**config.mk**
```make
export PLATFORM = asap7
export DESIGN_NAME = fault_campaign_ctrl
export DESIGN_NICKNAME = d
export VERILOG_FILES = /design/src/rtl/fault_campaign_ctrl_pkg.sv /design/src/rtl/fault_campaign_ctrl_if.sv /design/src/rtl/fault_classifier.sv /design/src/rtl/fault_campaign_ctrl.sv
export SDC_FILE = /design/constraint.sdc
export NUM_CORES = 1
export LEC_CHECK = 0
export ABC_CLOCK_PERIOD_IN_PS = 310
export BUFFER_PORTS_ARGS = -buffer_cell BUFx2_ASAP7_75t_R
export CAP_MARGIN = 10
export CORE_MARGIN = 2.5
export CORE_UTILIZATION = 54
export CORNER = BC
export CTS_CLUSTER_SIZE = 14
export DETAILED_ROUTE_END_ITERATION = 12
export PLACE_DENSITY = 0.83
export SLEW_MARGIN = 10
export SYNTH_ARGS = -nofsm -noshare
export SYNTH_HDL_FRONTEND = slang
export SYNTH_SLANG_ARGS = --single-unit
```
**constraint.sdc**
```tcl
# times in ps, capacitances in fF
create_clock -name clk_i -period 310 [get_ports clk_i]
set_input_delay 46.5 -clock clk_i [delete_from_list [all_inputs] [get_ports clk_i]]
set_output_delay 46.5 -clock clk_i [all_outputs]
set_load 10 [all_outputs]
```
**src/rtl/fault_campaign_ctrl_pkg.sv**
```systemverilog
// Shared types for the fault-injection campaign controller: FSM states,
// fault classes and the saturating result counters.
package fsim_pkg;

  localparam int CNT_W = 16;

  typedef enum logic [2:0] {
    ST_IDLE,
    ST_SETUP,
    ST_INJECT,
    ST_OBSERVE,
    ST_REPORT,
    ST_DONE
  } state_t;

  typedef enum logic [1:0] {
    CLS_ND = 2'd0,
    CLS_ON = 2'd1,
    CLS_PN = 2'd2
  } fclass_t;

  function automatic logic [CNT_W-1:0] sat_inc(input logic [CNT_W-1:0] v);
    return (v == {CNT_W{1'b1}}) ? v : v + CNT_W'(1);
  endfunction

endpackage

```
**src/rtl/fault_campaign_ctrl_if.sv**
```systemverilog
// Observation bus: fault-free reference, injected-copy outputs and their X flags.
interface fault_campaign_ctrl_if #(
  parameter int OBS_W = 32
);
  logic [OBS_W-1:0] golden;
  logic [OBS_W-1:0] faulty;
  logic [OBS_W-1:0] faulty_x;

  modport master (output golden, faulty, faulty_x);
  modport slave  (input  golden, faulty, faulty_x);
endinterface

```
**src/rtl/fault_classifier.sv**
```systemverilog
// Per-cycle comparison of the injected copy against the reference:
// a definite difference (ON hit) or any unknown bit (X hit).
module fault_classifier #(
  parameter int OBS_W = 32
) (
  fault_campaign_ctrl_if.slave obs,
  output logic                 on_hit,
  output logic                 x_hit
);

  logic [OBS_W-1:0] on_bits;

  // An X bit can never count as a real mismatch, whatever its value.
  for (genvar gi = 0; gi < OBS_W; gi++) begin : g_bit
    assign on_bits[gi] = (obs.golden[gi] ^ obs.faulty[gi]) & ~obs.faulty_x[gi];
  end

  assign on_hit = |on_bits;
  assign x_hit  = |obs.faulty_x;
endmodule

```
**src/rtl/fault_campaign_ctrl.sv**
```systemverilog
// Sequences a stuck-at campaign over every site (SA0 then SA1), classifies
// each fault as ND/ON/PN and hands results out over a valid/ready port.
module fault_campaign_ctrl
  import fsim_pkg::*;
#(
  parameter int  NUM_SITES = 16,
  parameter int  OBS_W     = 32,
  parameter int  WINDOW    = 8,
  localparam int SITE_W    = (NUM_SITES > 1) ? $clog2(NUM_SITES) : 1
) (
  input  logic              clk_i,
  input  logic              rst_i,
  input  logic              start_i,
  input  logic              abort_i,
  input  logic [OBS_W-1:0]  golden_i,
  input  logic [OBS_W-1:0]  faulty_i,
  input  logic [OBS_W-1:0]  faulty_x_i,
  output logic              inj_en_o,
  output logic [SITE_W-1:0] inj_site_o,
  output logic              inj_val_o,
  output logic              dut_rst_o,
  output logic              res_valid_o,
  input  logic              res_ready_i,
  output logic [SITE_W-1:0] res_site_o,
  output logic              res_val_o,
  output logic [1:0]        res_class_o,
  output logic              busy_o,
  output logic              done_o,
  output logic [CNT_W-1:0]  on_cnt_o,
  output logic [CNT_W-1:0]  pn_cnt_o,
  output logic [CNT_W-1:0]  nd_cnt_o
);

  fault_campaign_ctrl_if #(.OBS_W(OBS_W)) obs_bus ();

  assign obs_bus.golden   = golden_i;
  assign obs_bus.faulty   = faulty_i;
  assign obs_bus.faulty_x = faulty_x_i;

  logic on_hit;
  logic x_hit;

  fault_classifier #(.OBS_W(OBS_W)) u_classifier (
    .obs    (obs_bus.slave),
    .on_hit (on_hit),
    .x_hit  (x_hit)
  );

  state_t            state_reg;
  logic [SITE_W-1:0] site_reg;
  logic              val_reg;
  logic [7:0]        obs_cnt_reg;
  logic              pn_flag_reg;
  fclass_t           cls_reg;
  logic [CNT_W-1:0]  on_cnt_reg, pn_cnt_reg, nd_cnt_reg;
  logic              inj_en_reg, dut_rst_reg, res_valid_reg, busy_reg, done_reg;
  logic              last_fault;

  assign last_fault = (site_reg == SITE_W'(NUM_SITES - 1)) && val_reg;

  always_ff @(posedge clk_i or posedge rst_i) begin
    if (rst_i) begin
      state_reg     <= ST_IDLE;
      site_reg      <= '0;
      val_reg       <= 1'b0;
      obs_cnt_reg   <= '0;
      pn_flag_reg   <= 1'b0;
      cls_reg       <= CLS_ND;
      on_cnt_reg    <= '0;
      pn_cnt_reg    <= '0;
      nd_cnt_reg    <= '0;
      inj_en_reg    <= 1'b0;
      dut_rst_reg   <= 1'b0;
      res_valid_reg <= 1'b0;
      busy_reg      <= 1'b0;
      done_reg      <= 1'b0;
    end else if (abort_i && state_reg != ST_IDLE) begin
      // Abort wins over a same-cycle handshake: the pending result is dropped.
      state_reg     <= ST_IDLE;
      pn_flag_reg   <= 1'b0;
      inj_en_reg    <= 1'b0;
      dut_rst_reg   <= 1'b0;
      res_valid_reg <= 1'b0;
      busy_reg      <= 1'b0;
      done_reg      <= 1'b0;
    end else begin
      case (state_reg)
        ST_IDLE: begin
          if (start_i) begin
            state_reg   <= ST_SETUP;
            site_reg    <= '0;
            val_reg     <= 1'b0;
            pn_flag_reg <= 1'b0;
            on_cnt_reg  <= '0;
            pn_cnt_reg  <= '0;
            nd_cnt_reg  <= '0;
            busy_reg    <= 1'b1;
            dut_rst_reg <= 1'b1;
          end
        end
        ST_SETUP: begin
          state_reg   <= ST_INJECT;
          dut_rst_reg <= 1'b0;
          inj_en_reg  <= 1'b1;
        end
        ST_INJECT: begin
          state_reg   <= ST_OBSERVE;
          obs_cnt_reg <= '0;
        end
        ST_OBSERVE: begin
          if (on_hit) begin
            cls_reg       <= CLS_ON;
            state_reg     <= ST_REPORT;
            inj_en_reg    <= 1'b0;
            res_valid_reg <= 1'b1;
          end else begin
            if (x_hit) pn_flag_reg <= 1'b1;
            if (obs_cnt_reg == 8'(WINDOW - 1)) begin
              cls_reg       <= (pn_flag_reg || x_hit) ? CLS_PN : CLS_ND;
              state_reg     <= ST_REPORT;
              inj_en_reg    <= 1'b0;
              res_valid_reg <= 1'b1;
            end else begin
              obs_cnt_reg <= obs_cnt_reg + 8'd1;
            end
          end
        end
        ST_REPORT: begin
          if (res_ready_i) begin
            res_valid_reg <= 1'b0;
            pn_flag_reg   <= 1'b0;
            case (cls_reg)
              CLS_ON:  on_cnt_reg <= sat_inc(on_cnt_reg);
              CLS_PN:  pn_cnt_reg <= sat_inc(pn_cnt_reg);
              default: nd_cnt_reg <= sat_inc(nd_cnt_reg);
            endcase
            if (last_fault) begin
              state_reg <= ST_DONE;
              done_reg  <= 1'b1;
            end else begin
              state_reg   <= ST_SETUP;
              dut_rst_reg <= 1'b1;
              if (val_reg) begin
                site_reg <= site_reg + SITE_W'(1);
                val_reg  <= 1'b0;
              end else begin
                val_reg <= 1'b1;
              end
            end
          end
        end
        ST_DONE: begin
          state_reg <= ST_IDLE;
          done_reg  <= 1'b0;
          busy_reg  <= 1'b0;
        end
        default: state_reg <= ST_IDLE;
      endcase
    end
  end

  assign inj_en_o    = inj_en_reg;
  assign inj_site_o  = site_reg;
  assign inj_val_o   = val_reg;
  assign dut_rst_o   = dut_rst_reg;
  assign res_valid_o = res_valid_reg;
  assign res_site_o  = site_reg;
  assign res_val_o   = val_reg;
  assign res_class_o = cls_reg;
  assign busy_o      = busy_reg;
  assign done_o      = done_reg;
  assign on_cnt_o    = on_cnt_reg;
  assign pn_cnt_o    = pn_cnt_reg;
  assign nd_cnt_o    = nd_cnt_reg;

endmodule

```
Word level (Yosys, flattened, before mapping)
Index checks and enable logic that the tools add are counted.
{ "word_totals": {"out_inout_bits": 65, "regBits": 72, "inputBits": 101, "elab_cells": 238} }
{ "op_classes": {"n_mux": 60, "n_eq_ne": 31, "n_reduce_logical": 31, "n_addsub": 5, "bitwise_logic": 97} }
{ "ops": {"columns": ["op", "n"], "rows": [
  ["16-bit 2-to-1 mux", 10],
  ["16-bit one-hot mux with 2 select lines", 3],
  ["32-bit OR reduction", 2],
  ["16-bit by 1-bit adder with 16-bit output, second input constant", 3],
  ["16-bit equality test, second input constant", 3],
  ["1-bit NOT", 33],
  ["1-bit AND", 32],
  ["1-bit bitwise XOR", 32],
  ["6-bit AND reduction", 4],
  ["1-bit 2-to-1 mux", 22],
  ["2-bit inequality test, second input constant", 10],
  ["3-bit 2-to-1 mux", 6],
  ["3-bit inequality test, second input constant", 6],
  ["4-bit 2-to-1 mux", 4],
  ["8-bit 2-to-1 mux", 2],
  ["8-bit one-hot mux with 2 select lines", 1],
  ["3-bit one-hot mux with 5 select lines", 1],
  ["3-bit nonzero test", 5],
  ["3-bit AND reduction", 4],
  ["1-bit one-hot mux with 2 select lines", 5],
  ["5-bit AND reduction", 2],
  ["8-bit by 1-bit adder with 8-bit output, second input constant", 1],
  ["8-bit by 3-bit equality test with 1-bit output, second input constant", 1],
  ["4-bit one-hot mux with 2 select lines", 1],
  ["other kinds (19)", 31]
]} }

Depth between registers and ports, before layout
Gate-level depths: netlist (run 1).
{ "logic_depth": {"depth_word": 6, "ltp_mapped": 8} }

Cells and area by module
From an unflattened synthesis (run 1), not the netlist that was laid out.
{ "unflattened": {"cells_unflattened": 573, "hier_area_um2": 76.458} }
{ "modules_own_cells": {"columns": ["module", "area_each_um2", "cells_each", "n_inst"], "rows": [
  ["fault_campaign_ctrl", 67.505, 511, 1],
  ["fault_classifier", 8.952, 62, 1]
]} }

Worst setup path before layout (run 1)
Ideal clock, no wire load.
{ "synth_path": {"path_kind": "register -> register", "from": "register nd_cnt_reg[3], in the netlist nd_cnt_o[3]", "to": "register nd_cnt_reg[14], in the netlist nd_cnt_o[14]", "setup_time_ps": 5.8, "path_buffers": 1, "path_stages_with_launch": 8, "path_slack_ps": 58.3, "t_arrival_ps": 245.9, "period_less_slack_ps": 251.7, "path_cell_list": "DFFASRHQNx1 OR5x1 OR5x1 OR5x1 AND3x2 BUFx6f AND3x1 AO221x2"} }
{ "synth_between": {"elab_chain_cells": 5, "elab_cells_between_ends": 8, "cone_classes": "1 x add/sub; 2 x eq/ne; 4 x mux; 1 x reduce/logical"} }
{ "synth_lines": {"columns": ["item", "line", "text"], "rows": [
  ["from (decl)", "fault_campaign_ctrl.sv:55", "logic [CNT_W-1:0] on_cnt_reg, pn_cnt_reg, nd_cnt_reg;"],
  ["from (signal assigned)", "fault_campaign_ctrl.sv:135", "default: nd_cnt_reg <= sat_inc(nd_cnt_reg);"],
  ["16-bit by 1-bit adder with 16-bit output", "fault_campaign_ctrl_pkg.sv:23", "return (v == {CNT_W{1'b1}}) ? v : v + CNT_W'(1);"],
  ["16-bit 2-to-1 mux", "fault_campaign_ctrl_pkg.sv:23", null],
  ["16-bit 2-to-1 mux", "fault_campaign_ctrl.sv:132", "case (cls_reg)"],
  ["16-bit 2-to-1 mux", "fault_campaign_ctrl.sv:129", "if (res_ready_i) begin"],
  ["16-bit one-hot mux with 2 select lines", "fault_campaign_ctrl.sv:87", "case (state_reg)"]
]} }
Several ways; a longest one is shown, not always the timed one. The select of a mux whose other input is x is not followed.
A chain may end at the register's enable or synchronous reset.

Worst setup path in the final report (run 1)
{ "layout_path": {"from": "register nd_cnt_reg[3], in the netlist nd_cnt_o[3]", "to": "register nd_cnt_reg[6], in the netlist nd_cnt_o[6]"} }
Same word-level chain as after synthesis.

==> results.toml, run 1 <==
[cells_and_area]
diodes = 0
post-route-util_pct = 69.81
nets = 888
layout-drive-gt1-share_pct = 35.23
area_growth_pct = 25.20
seq_area_um2 = 27.29
final_cells = 876
fill_cells = 691
multi_input_area_um2 = 40.21

[clocking]
hold_buffers = 0
postCtsSetupBuffers = 0
clk_path_buf_depth = 2
path_clk_slew_ps = 18
insertion_delay_ps = 48
cts_htree_levels = 3
cts_made_buffers = 9
clock-sinks = 72
cts-root-buf = "BUFx4"
post_cts_resized = 0
cts_tree = "built"

[synthesis]
yosysTopAreaCellShare_pct = 37.18
synth_seq_area_share_pct = 37.18
synth_cell_type_count = 40
ys_ff_latch = 72
yosysWarnings = 1
syn_avg_cell_area_um2 = 0.1316
netlist.top_cell.by_area = "DFFASRHQNx1"
synth_flop_cell = "DFFASRHQNx1"
syn_area_um2 = 73.41
syn_inst = 558
async_reset_ff_share_pct = 100.0
synthTopCellsByArea = "DFFASRHQNx1 (37%), XNOR2x2 (7.4%), AO21x1 (7.4%)"

[global_routing]
overflow = 0
grt_pass1_wl_mm = 3.056
grt_start_max_net_pins = 73
grtUsageTotal_pct = 8.491
grt_pass1_vias = 5917

[hold_path]
hold_class = "in2async"

[timing]
fmax_mhz = 3632
setup_viol = 0
worstMarginPinSlew_ps = 106.6
finalWorstSetupSlack_ps = 34.65
rsz0062_at_grt = "false"
fin_tns_setup_ps = 0
maxSlewHeadroom_pct = 66.69
fin_crit_ps = 275.3
finalCritPeriodShare_pct = 88.82
slew_violations = 0
fin_skew_ps = 3.769
hold_viol_final = 0

[critical_path]
crit_type = "reg2reg"
path_delay_family = "simple AND/OR/NAND/NOR gates"
cp_common_cell = "OR5x1"
worst-path-buf-inv = 0
required_ps = 354
critPathSlowestCell = "DFFASRHQNx1"
rr_startpoint = "nd_cnt_o[3]$_DFFE_PP0P_"
cp-end-kind = "flip-flop"
path_max_fanout = 24
worstReg2RegEnd = "nd_cnt_o[6]$_DFFE_PP0P_"
reg2regPathDepth = 6
worst_setup_path_start_kind = "flip-flop"
crit_path_cell_trace = "OR5x1, OR5x1, OR5x1, AND3x2, AND4x2, AO221x1"
reg2reg_setup_slack_ps = 35
max_stage_delay_ps = 52
cp.arrival_ps = 320

[routing]
first_iter_violations = 148
num_vias = 6316
drt_pass1_iterations = 4
drc_errors = 0
vias_per_cell = 7.210
drtAntennaViolNets = 0
wirelength_mm = 1.991
wl_per_cell_um = 2.273

[floorplan]
die_x_um = 16.66
die_h_um = 16.66
dieArea_um2 = 277.5
coreArea_um2 = 131.7
start_util_pct = 55.76
io_pins = 166
rows = 42

[place]
routabilityCongestion = 0.5970
dp_slack_ps = 41.86
dp_hpwl_mm = 1.636
dp_cells = 860
port_buffers = 165

[power]
power.leakage_nw = 47.92
powerDensity_nw_per_um2 = 12960
irDropWorstVdd_v = 0.004922

[flow_run]
drv_cap = 0

[outcome]
status = "finished clean"
==> worst max path at each step <==
stage               slack [ps]  depth (start not counted)                    start                       end
floorplan                   58                          7  nd_cnt_o[3]$_DFFE_PP0P_  nd_cnt_o[14]$_DFFE_PP0P_
global placement            47                          6  nd_cnt_o[3]$_DFFE_PP0P_   nd_cnt_o[6]$_DFFE_PP0P_
detailed placement          42                          6  nd_cnt_o[3]$_DFFE_PP0P_   nd_cnt_o[6]$_DFFE_PP0P_
CTS                         39                          6  nd_cnt_o[3]$_DFFE_PP0P_   nd_cnt_o[6]$_DFFE_PP0P_
global route                29                          6  nd_cnt_o[3]$_DFFE_PP0P_   nd_cnt_o[6]$_DFFE_PP0P_
finish                      35                          6  nd_cnt_o[3]$_DFFE_PP0P_   nd_cnt_o[6]$_DFFE_PP0P_
==> report_power, final <==
group	switching, mW	internal, mW
Clock	0.138	0.144
Sequential	0.0327	0.258
Combinational	0.385	0.234
Total	0.556	0.635
==> through the flow <==
stage	area [um^2]	power (mW)	hold WS (ps)
2_1_floorplan	76.52	0.8115	36.94
3_3_place_gp	89.71	0.9095	38.47
3_5_place_dp	89.71	0.9142	38.65
4_1_cts	91.91	1.191	22.55
5_1_grt	91.91	1.229	21.21
6_report	91.91	1.191	16.18
==> area by class of cell <==
type | count | area share, %
Tie cell | 72 | 3.426
Multi-Input combinational cell | 371 | 43.75
Timing Repair Buffer | 172 | 13.82
Inverter | 89 | 4.251
Sequential cell | 72 | 29.70
Clock inverter | 4 | 0.6345
Clock buffer | 12 | 1.761
Tap cell | 84 | 2.665
==> synthesized netlist by cell type (13+ instances only) <==
master        n
OR3x1        29
NOR2x1       27
OR4x1        21
AND3x1       32
DFFASRHQNx1  72
OA21x2       17
AO21x1       62
OR2x2        13
INVx1        89
BUFx2        21
XNOR2x2      34
OAI22x1      20
==> kinds of logic (layout without fill, tap and decap cells) <==
logic type | after synthesis | count (layout) | synth area share [%]
AO/OA/AOI/OAI | 153 | 153 | 23.42
XOR/XNOR | 34 | 34 | 7.428
adder cells (fa/ha/maj) | 1 | 1 | 0.1787
buffers and inverters | 114 | 277 | 7.984
flip-flops | 72 | 72 | 37.18
other | 1 | 72 | 0.05958
AND/OR/NAND/NOR | 183 | 183 | 23.75
==> layout by cell type (no fill, tap or decap), drive strengths merged, types with 22 or more instances in the layout <==
master / instances
BUF: 184
INV: 92
DFFASRHQN: 72
TIEHI: 72
AO21: 62
XNOR2: 34
AND3: 33
OR3: 30
NOR2: 27
OR4: 22
==> tightest hold or removal path: cells and delay by family <==
| kind | cells | cell delay, ps |
|---|---|---|
| buf+inv | 3 | 43 |
==> per-layer routing <==
| metal | global-route usage, % | routed length (um) |
|---|---|---|
| M2 | 15.48 | 607 |
| M3 | 15.73 | 883 |
| M4 | 8.719 | 438 |
| M5 | 2.089 | 62 |
| M6 | 0 | 0 |
| M7 | 0 | 0 |
(Power assumes the default switching activity.)
==> run 2: changes to the inputs <==
- RECOVER_POWER: default -> 50
==> run 2 against run 1 <==
Compared with the run above: final area about the same; worst hold slack improved by 13 ps; wire length increased by 0.10%; clock skew is essentially flat; total power about the same; utilization fell by 0.066 points; combinational power is essentially flat; first-iteration DRC count unchanged; largest cell class unchanged; largest power group unchanged; highest routed layer unchanged.
==> results.toml, run 2 (synthesized netlist as in run 1, its figures left out) <==
[routing]
num_vias = 6322
first_iter_violations = 148
wl_per_cell_um = 2.275
drc_errors = 0
drt_pass1_iterations = 4
drtAntennaViolNets = 0
vias_per_cell = 7.217
wirelength_mm = 1.993

[timing]
rsz0062_at_grt = "false"
fmax_mhz = 3632
slew_violations = 0
maxSlewHeadroom_pct = 25.58
fin_crit_ps = 275.4
setup_viol = 0
fin_skew_ps = 3.766
hold_viol_final = 0
worstMarginPinSlew_ps = 238.1
fin_tns_setup_ps = 0
finalCritPeriodShare_pct = 88.82

[critical_path]
path_delay_family = "simple AND/OR/NAND/NOR gates"
rr_startpoint = "nd_cnt_o[3]$_DFFE_PP0P_"
critPathSlowestCell = "DFFASRHQNx1"
worst-path-buf-inv = 0
crit_path_cell_trace = "OR5x1, OR5x1, OR5x1, AND3x2, AND4x2, AO221x1"
cp-end-kind = "flip-flop"
reg2reg_setup_slack_ps = 35
required_ps = 354
max_stage_delay_ps = 52
path_max_fanout = 24
cp.arrival_ps = 320
crit_type = "reg2reg"
cp_common_cell = "OR5x1"
worst_setup_path_start_kind = "flip-flop"
startpoint = "nd_cnt_o[3]$_DFFE_PP0P_"

[cells_and_area]
area_growth_pct = 25.08
most-common-layout-cells = "BUFx2 (167), INVx1 (88), DFFASRHQNx1 (72), TIEHIx1 (72), AO21x1 (62)"
diodes = 0
post-route-util_pct = 69.75
final_common_cell = "BUFx2"
nets = 888
fill_cells = 694
layout-drive-gt1-share_pct = 35.23

[place]
port_buffers = 165
dp_hpwl_mm = 1.636
routabilityCongestion = 0.5970

[clocking]
hold_buffers = 0
post_cts_resized = 0
clk_path_buf_depth = 2
path_clk_slew_ps = 18
cts_tree = "built"
cts_htree_levels = 3
cts-root-buf = "BUFx4"
cts_made_buffers = 9
insertion_delay_ps = 48
clock-sinks = 72
postCtsSetupBuffers = 0

[floorplan]
start_util_pct = 55.76
rows = 42
coreArea_um2 = 131.7
die_h_um = 16.66
dieArea_um2 = 277.5
io_pins = 166
die_x_um = 16.66

[outcome]
status = "finished clean"

[global_routing]
grtUsageTotal_pct = 8.491
grt_pass1_vias = 5917
overflow = 0
grt_start_max_net_pins = 73
grt_pass1_wl_mm = 3.056

[flow_run]
drv_cap = 0

[power]
swShare_pct = 46.71
seqPwrFrac_pct = 24.4
power.internal_uw = 633.9
power.leakage_nw = 47.80
clockPowerShare_pct = 23.6
p_switching_uw = 555.7
powerDensity_nw_per_um2 = 12960
power_frac_comb_pct = 52.0
irDropWorstVdd_v = 0.004921

[hold_path]
hold_class = "in2reg"
hp-start = "res_ready_i"
==> run 2: cell type report <==
cell class | instances | area [um^2] | area share, %
Clock inverter | 4 | 0.5832 | 0.6351
Sequential cell | 72 | 27.29 | 29.72
Tap cell | 84 | 2.449 | 2.668
Timing Repair Buffer | 172 | 12.61 | 13.73
Clock buffer | 12 | 1.618 | 1.762
Multi-Input combinational cell | 371 | 40.21 | 43.79
Tie cell | 72 | 3.149 | 3.430
Inverter | 89 | 3.907 | 4.255
==> run 2: worst reg2reg max path, stage delays in order, from the launching register on <==
cell,delay [ps]
DFFASRHQNx1,52
OR5x1,47
OR5x1,44
OR5x1,43
AND3x2,34
AND4x2,31
AO221x1,21
==> run 2: stage by stage <==
stage / setup WS [ps] / hold slack, ps / std cells / area (um^2) / total power, mW
2_1_floorplan: 58.30 / 36.94 / 629 / 76.52 / 0.8115
3_3_place_gp: 47.09 / 38.47 / 860 / 89.71 / 0.9095
3_5_place_dp: 41.86 / 38.65 / 860 / 89.71 / 0.9142
4_1_cts: 39.24 / 22.55 / 876 / 91.91 / 1.191
5_1_grt: 29.39 / 26.67 / 876 / 91.82 / 1.228
6_report: 34.65 / 29.31 / 876 / 91.82 / 1.190
==> run 2: final timing paths <==
kind                                             to  cells after the start
min reg2reg                 res_valid_o$_DFFE_PP0P_                      1
max in group asynchronous  state_reg[0]$_DFFE_PP0P_                      3
max reg2reg                 nd_cnt_o[6]$_DFFE_PP0P_                      6
min in group asynchronous   nd_cnt_o[3]$_DFFE_PP0P_                      3
min                              done_o$_DFFE_PP0P_                      4
max                         nd_cnt_o[6]$_DFFE_PP0P_                      6
==> run 2: routing by layer <==
metal | share of wire, % | vias up | wire [um] | GRT usage, %
M6 | 0 | 0 | 0 | 0
M5 | 3.1 | 0 | 62 | 2.089
M7 | 0 | - | 0 | 0
M2 | 31 | 3370 | 609 | 15.48
M4 | 22 | 68 | 437 | 8.719
M3 | 44 | 521 | 884 | 15.73
M1 | - | 2363 | - | -
==> run 2: power by group through the flow <==
stage,Clock [mW],Combinational [mW],Sequential (mW)
after floorplan,0,0.521,0.291
after global placement,0,0.613,0.296
after detailed placement,0,0.617,0.297
after CTS,0.283,0.618,0.290
after global routing,0.294,0.642,0.293
final,0.281,0.618,0.290
==> run 3: changes to the inputs <==
--- a/constraint.sdc
+++ b/constraint.sdc
@@ -4,2 +4,2 @@
 set_output_delay 46.5 -clock clk_i [all_outputs]
-set_load 10 [all_outputs]
+set_load 5 [all_outputs]
==> run 3 against run 2 <==
Compared with the run above: sequential share of layout area about the same; final cell count did not move; global-route usage is the same; sequential cell count did not move; clock-buffer cell count is the same; clock power hardly changed; final area about the same; combinational power down 9.4%; utilization hardly changed; non-clock buffer count stayed put; register-to-register slack barely moved; die area stayed put; largest cell class unchanged; largest power group unchanged.
==> results.toml, run 3 (synthesized netlist as in run 1, its figures left out) <==
[floorplan]
io_pins = 166
start_util_pct = 55.76
dieArea_um2 = 277.5
die_x_um = 16.66
die_h_um = 16.66
coreArea_um2 = 131.7
rows = 42

[timing]
finalCritPeriodShare_pct = 88.82
rsz0062_at_grt = "false"
fin_skew_ps = 3.769
slew_violations = 0
setup_viol = 0
worstMarginPinSlew_ps = 238.1
hold_viol_final = 0
maxSlewHeadroom_pct = 25.59
fmax_mhz = 3632
fin_tns_setup_ps = 0
whs_ps = 29.30
fin_crit_ps = 275.3

[global_routing]
grtUsageTotal_pct = 8.491
grt_start_max_net_pins = 73
grt_pass1_vias = 5917
grt_pass1_wl_mm = 3.056
overflow = 0

[critical_path]
crit_type = "reg2reg"
critPathSlowestCell = "DFFASRHQNx1"
cp_common_cell = "OR5x1"
rr_startpoint = "nd_cnt_o[3]$_DFFE_PP0P_"
worst_setup_path_start_kind = "flip-flop"
startpoint = "nd_cnt_o[3]$_DFFE_PP0P_"
crit_path_cell_trace = "OR5x1, OR5x1, OR5x1, AND3x2, AND4x2, AO221x1"
path_delay_family = "simple AND/OR/NAND/NOR gates"
cp-end-kind = "flip-flop"
path_max_fanout = 24
required_ps = 354
worst-path-buf-inv = 0
max_stage_delay_ps = 52
cp.arrival_ps = 320

[clocking]
postCtsSetupBuffers = 0
cts_tree = "built"
cts-root-buf = "BUFx4"
insertion_delay_ps = 48
cts_made_buffers = 9
hold_buffers = 0
post_cts_resized = 0
clk_path_buf_depth = 2
cts_htree_levels = 3
path_clk_slew_ps = 18
clock-sinks = 72

[cells_and_area]
area_growth_pct = 25.10
post-route-util_pct = 69.76
final_common_cell = "BUFx2"
nets = 888
diodes = 0
final_cells = 876
fin_area_um2 = 91.84
most-common-layout-cells = "BUFx2 (166), INVx1 (88), DFFASRHQNx1 (72), TIEHIx1 (72), AO21x1 (62)"
fill_cells = 693
layout-drive-gt1-share_pct = 35.23

[place]
dp_cells = 860
port_buffers = 165
dp_hpwl_mm = 1.636
placed_area_um2 = 89.71
routabilityCongestion = 0.5970

[flow_run]
drv_cap = 0

[routing]
drt_pass1_iterations = 4
vias_per_cell = 7.210
wirelength_mm = 1.991
first_iter_violations = 148
num_vias = 6316
drtAntennaViolNets = 0
drc_errors = 0
wl_per_cell_um = 2.273

[outcome]
status = "finished clean"

[power]
power.leakage_nw = 47.83
irDropWorstVdd_v = 0.004835
powerDensity_nw_per_um2 = 12320

[hold_path]
hp-start = "res_ready_i"
hold_class = "in2reg"
[run 3: changes by cell type in the layout (fill, tap and decap cells not counted)]
cell / previous run / this run
BUFx2: 167 / 166
BUFx3: 5 / 6
[run 3: final cells by class]
cell class,instances,area (um^2),share of cell area (%)
inverter,89,3.907,4.255
timing repair buffer,172,12.63,13.75
sequential,72,27.29,29.72
tie,72,3.149,3.429
clock inverter,4,0.5832,0.6350
clock buffer,12,1.618,1.762
tap,84,2.449,2.667
multi-input combinational,371,40.21,43.78
[run 3: stage by stage]
| step | power (mW) | worst slack, ps |
|---|---|---|
| after floorplan | 0.7525 | 58.40 |
| after global placement | 0.8506 | 47.09 |
| after detailed placement | 0.8553 | 41.86 |
| after CTS | 1.133 | 39.24 |
| after global routing | 1.170 | 29.39 |
| final | 1.132 | 34.65 |
[run 3: report_power, final]
group          switching, mW  internal [mW]  total, mW
logic                  0.327          0.233      0.560
clock network          0.138          0.144      0.281
registers             0.0327          0.258      0.291
total                  0.497          0.634       1.13
[run 3: metal layers]
layer / global-route usage, % / vias to the layer above / routed length [um]
M1: - / 2363 / -
M2: 15.48 / 3362 / 608
M3: 15.73 / 523 / 883
M4: 8.719 / 68 / 438
M5: 2.089 / 0 / 62
M6: 0 / 0 / 0
M7: 0 / - / 0
[run 3: path summary, 6_finish.rpt]
path | end | slack (ps) | cells past startpoint
max in group asynchronous | state_reg[0]$_DFFE_PP0P_ | 203 | 3
worst max register to register | nd_cnt_o[6]$_DFFE_PP0P_ | 35 | 6
worst min register to register | res_valid_o$_DFFE_PP0P_ | 39 | 1
worst min-delay path | done_o$_DFFE_PP0P_ | 29 | 4
worst max-delay path | nd_cnt_o[6]$_DFFE_PP0P_ | 35 | 6
min in group asynchronous | nd_cnt_o[3]$_DFFE_PP0P_ | 58 | 3
[run 3: tightest hold or removal path, cell delays in order]
cell     delay (ps)
BUFx2            15
INVx1             6
AO21x1           14
AOI21x1           7
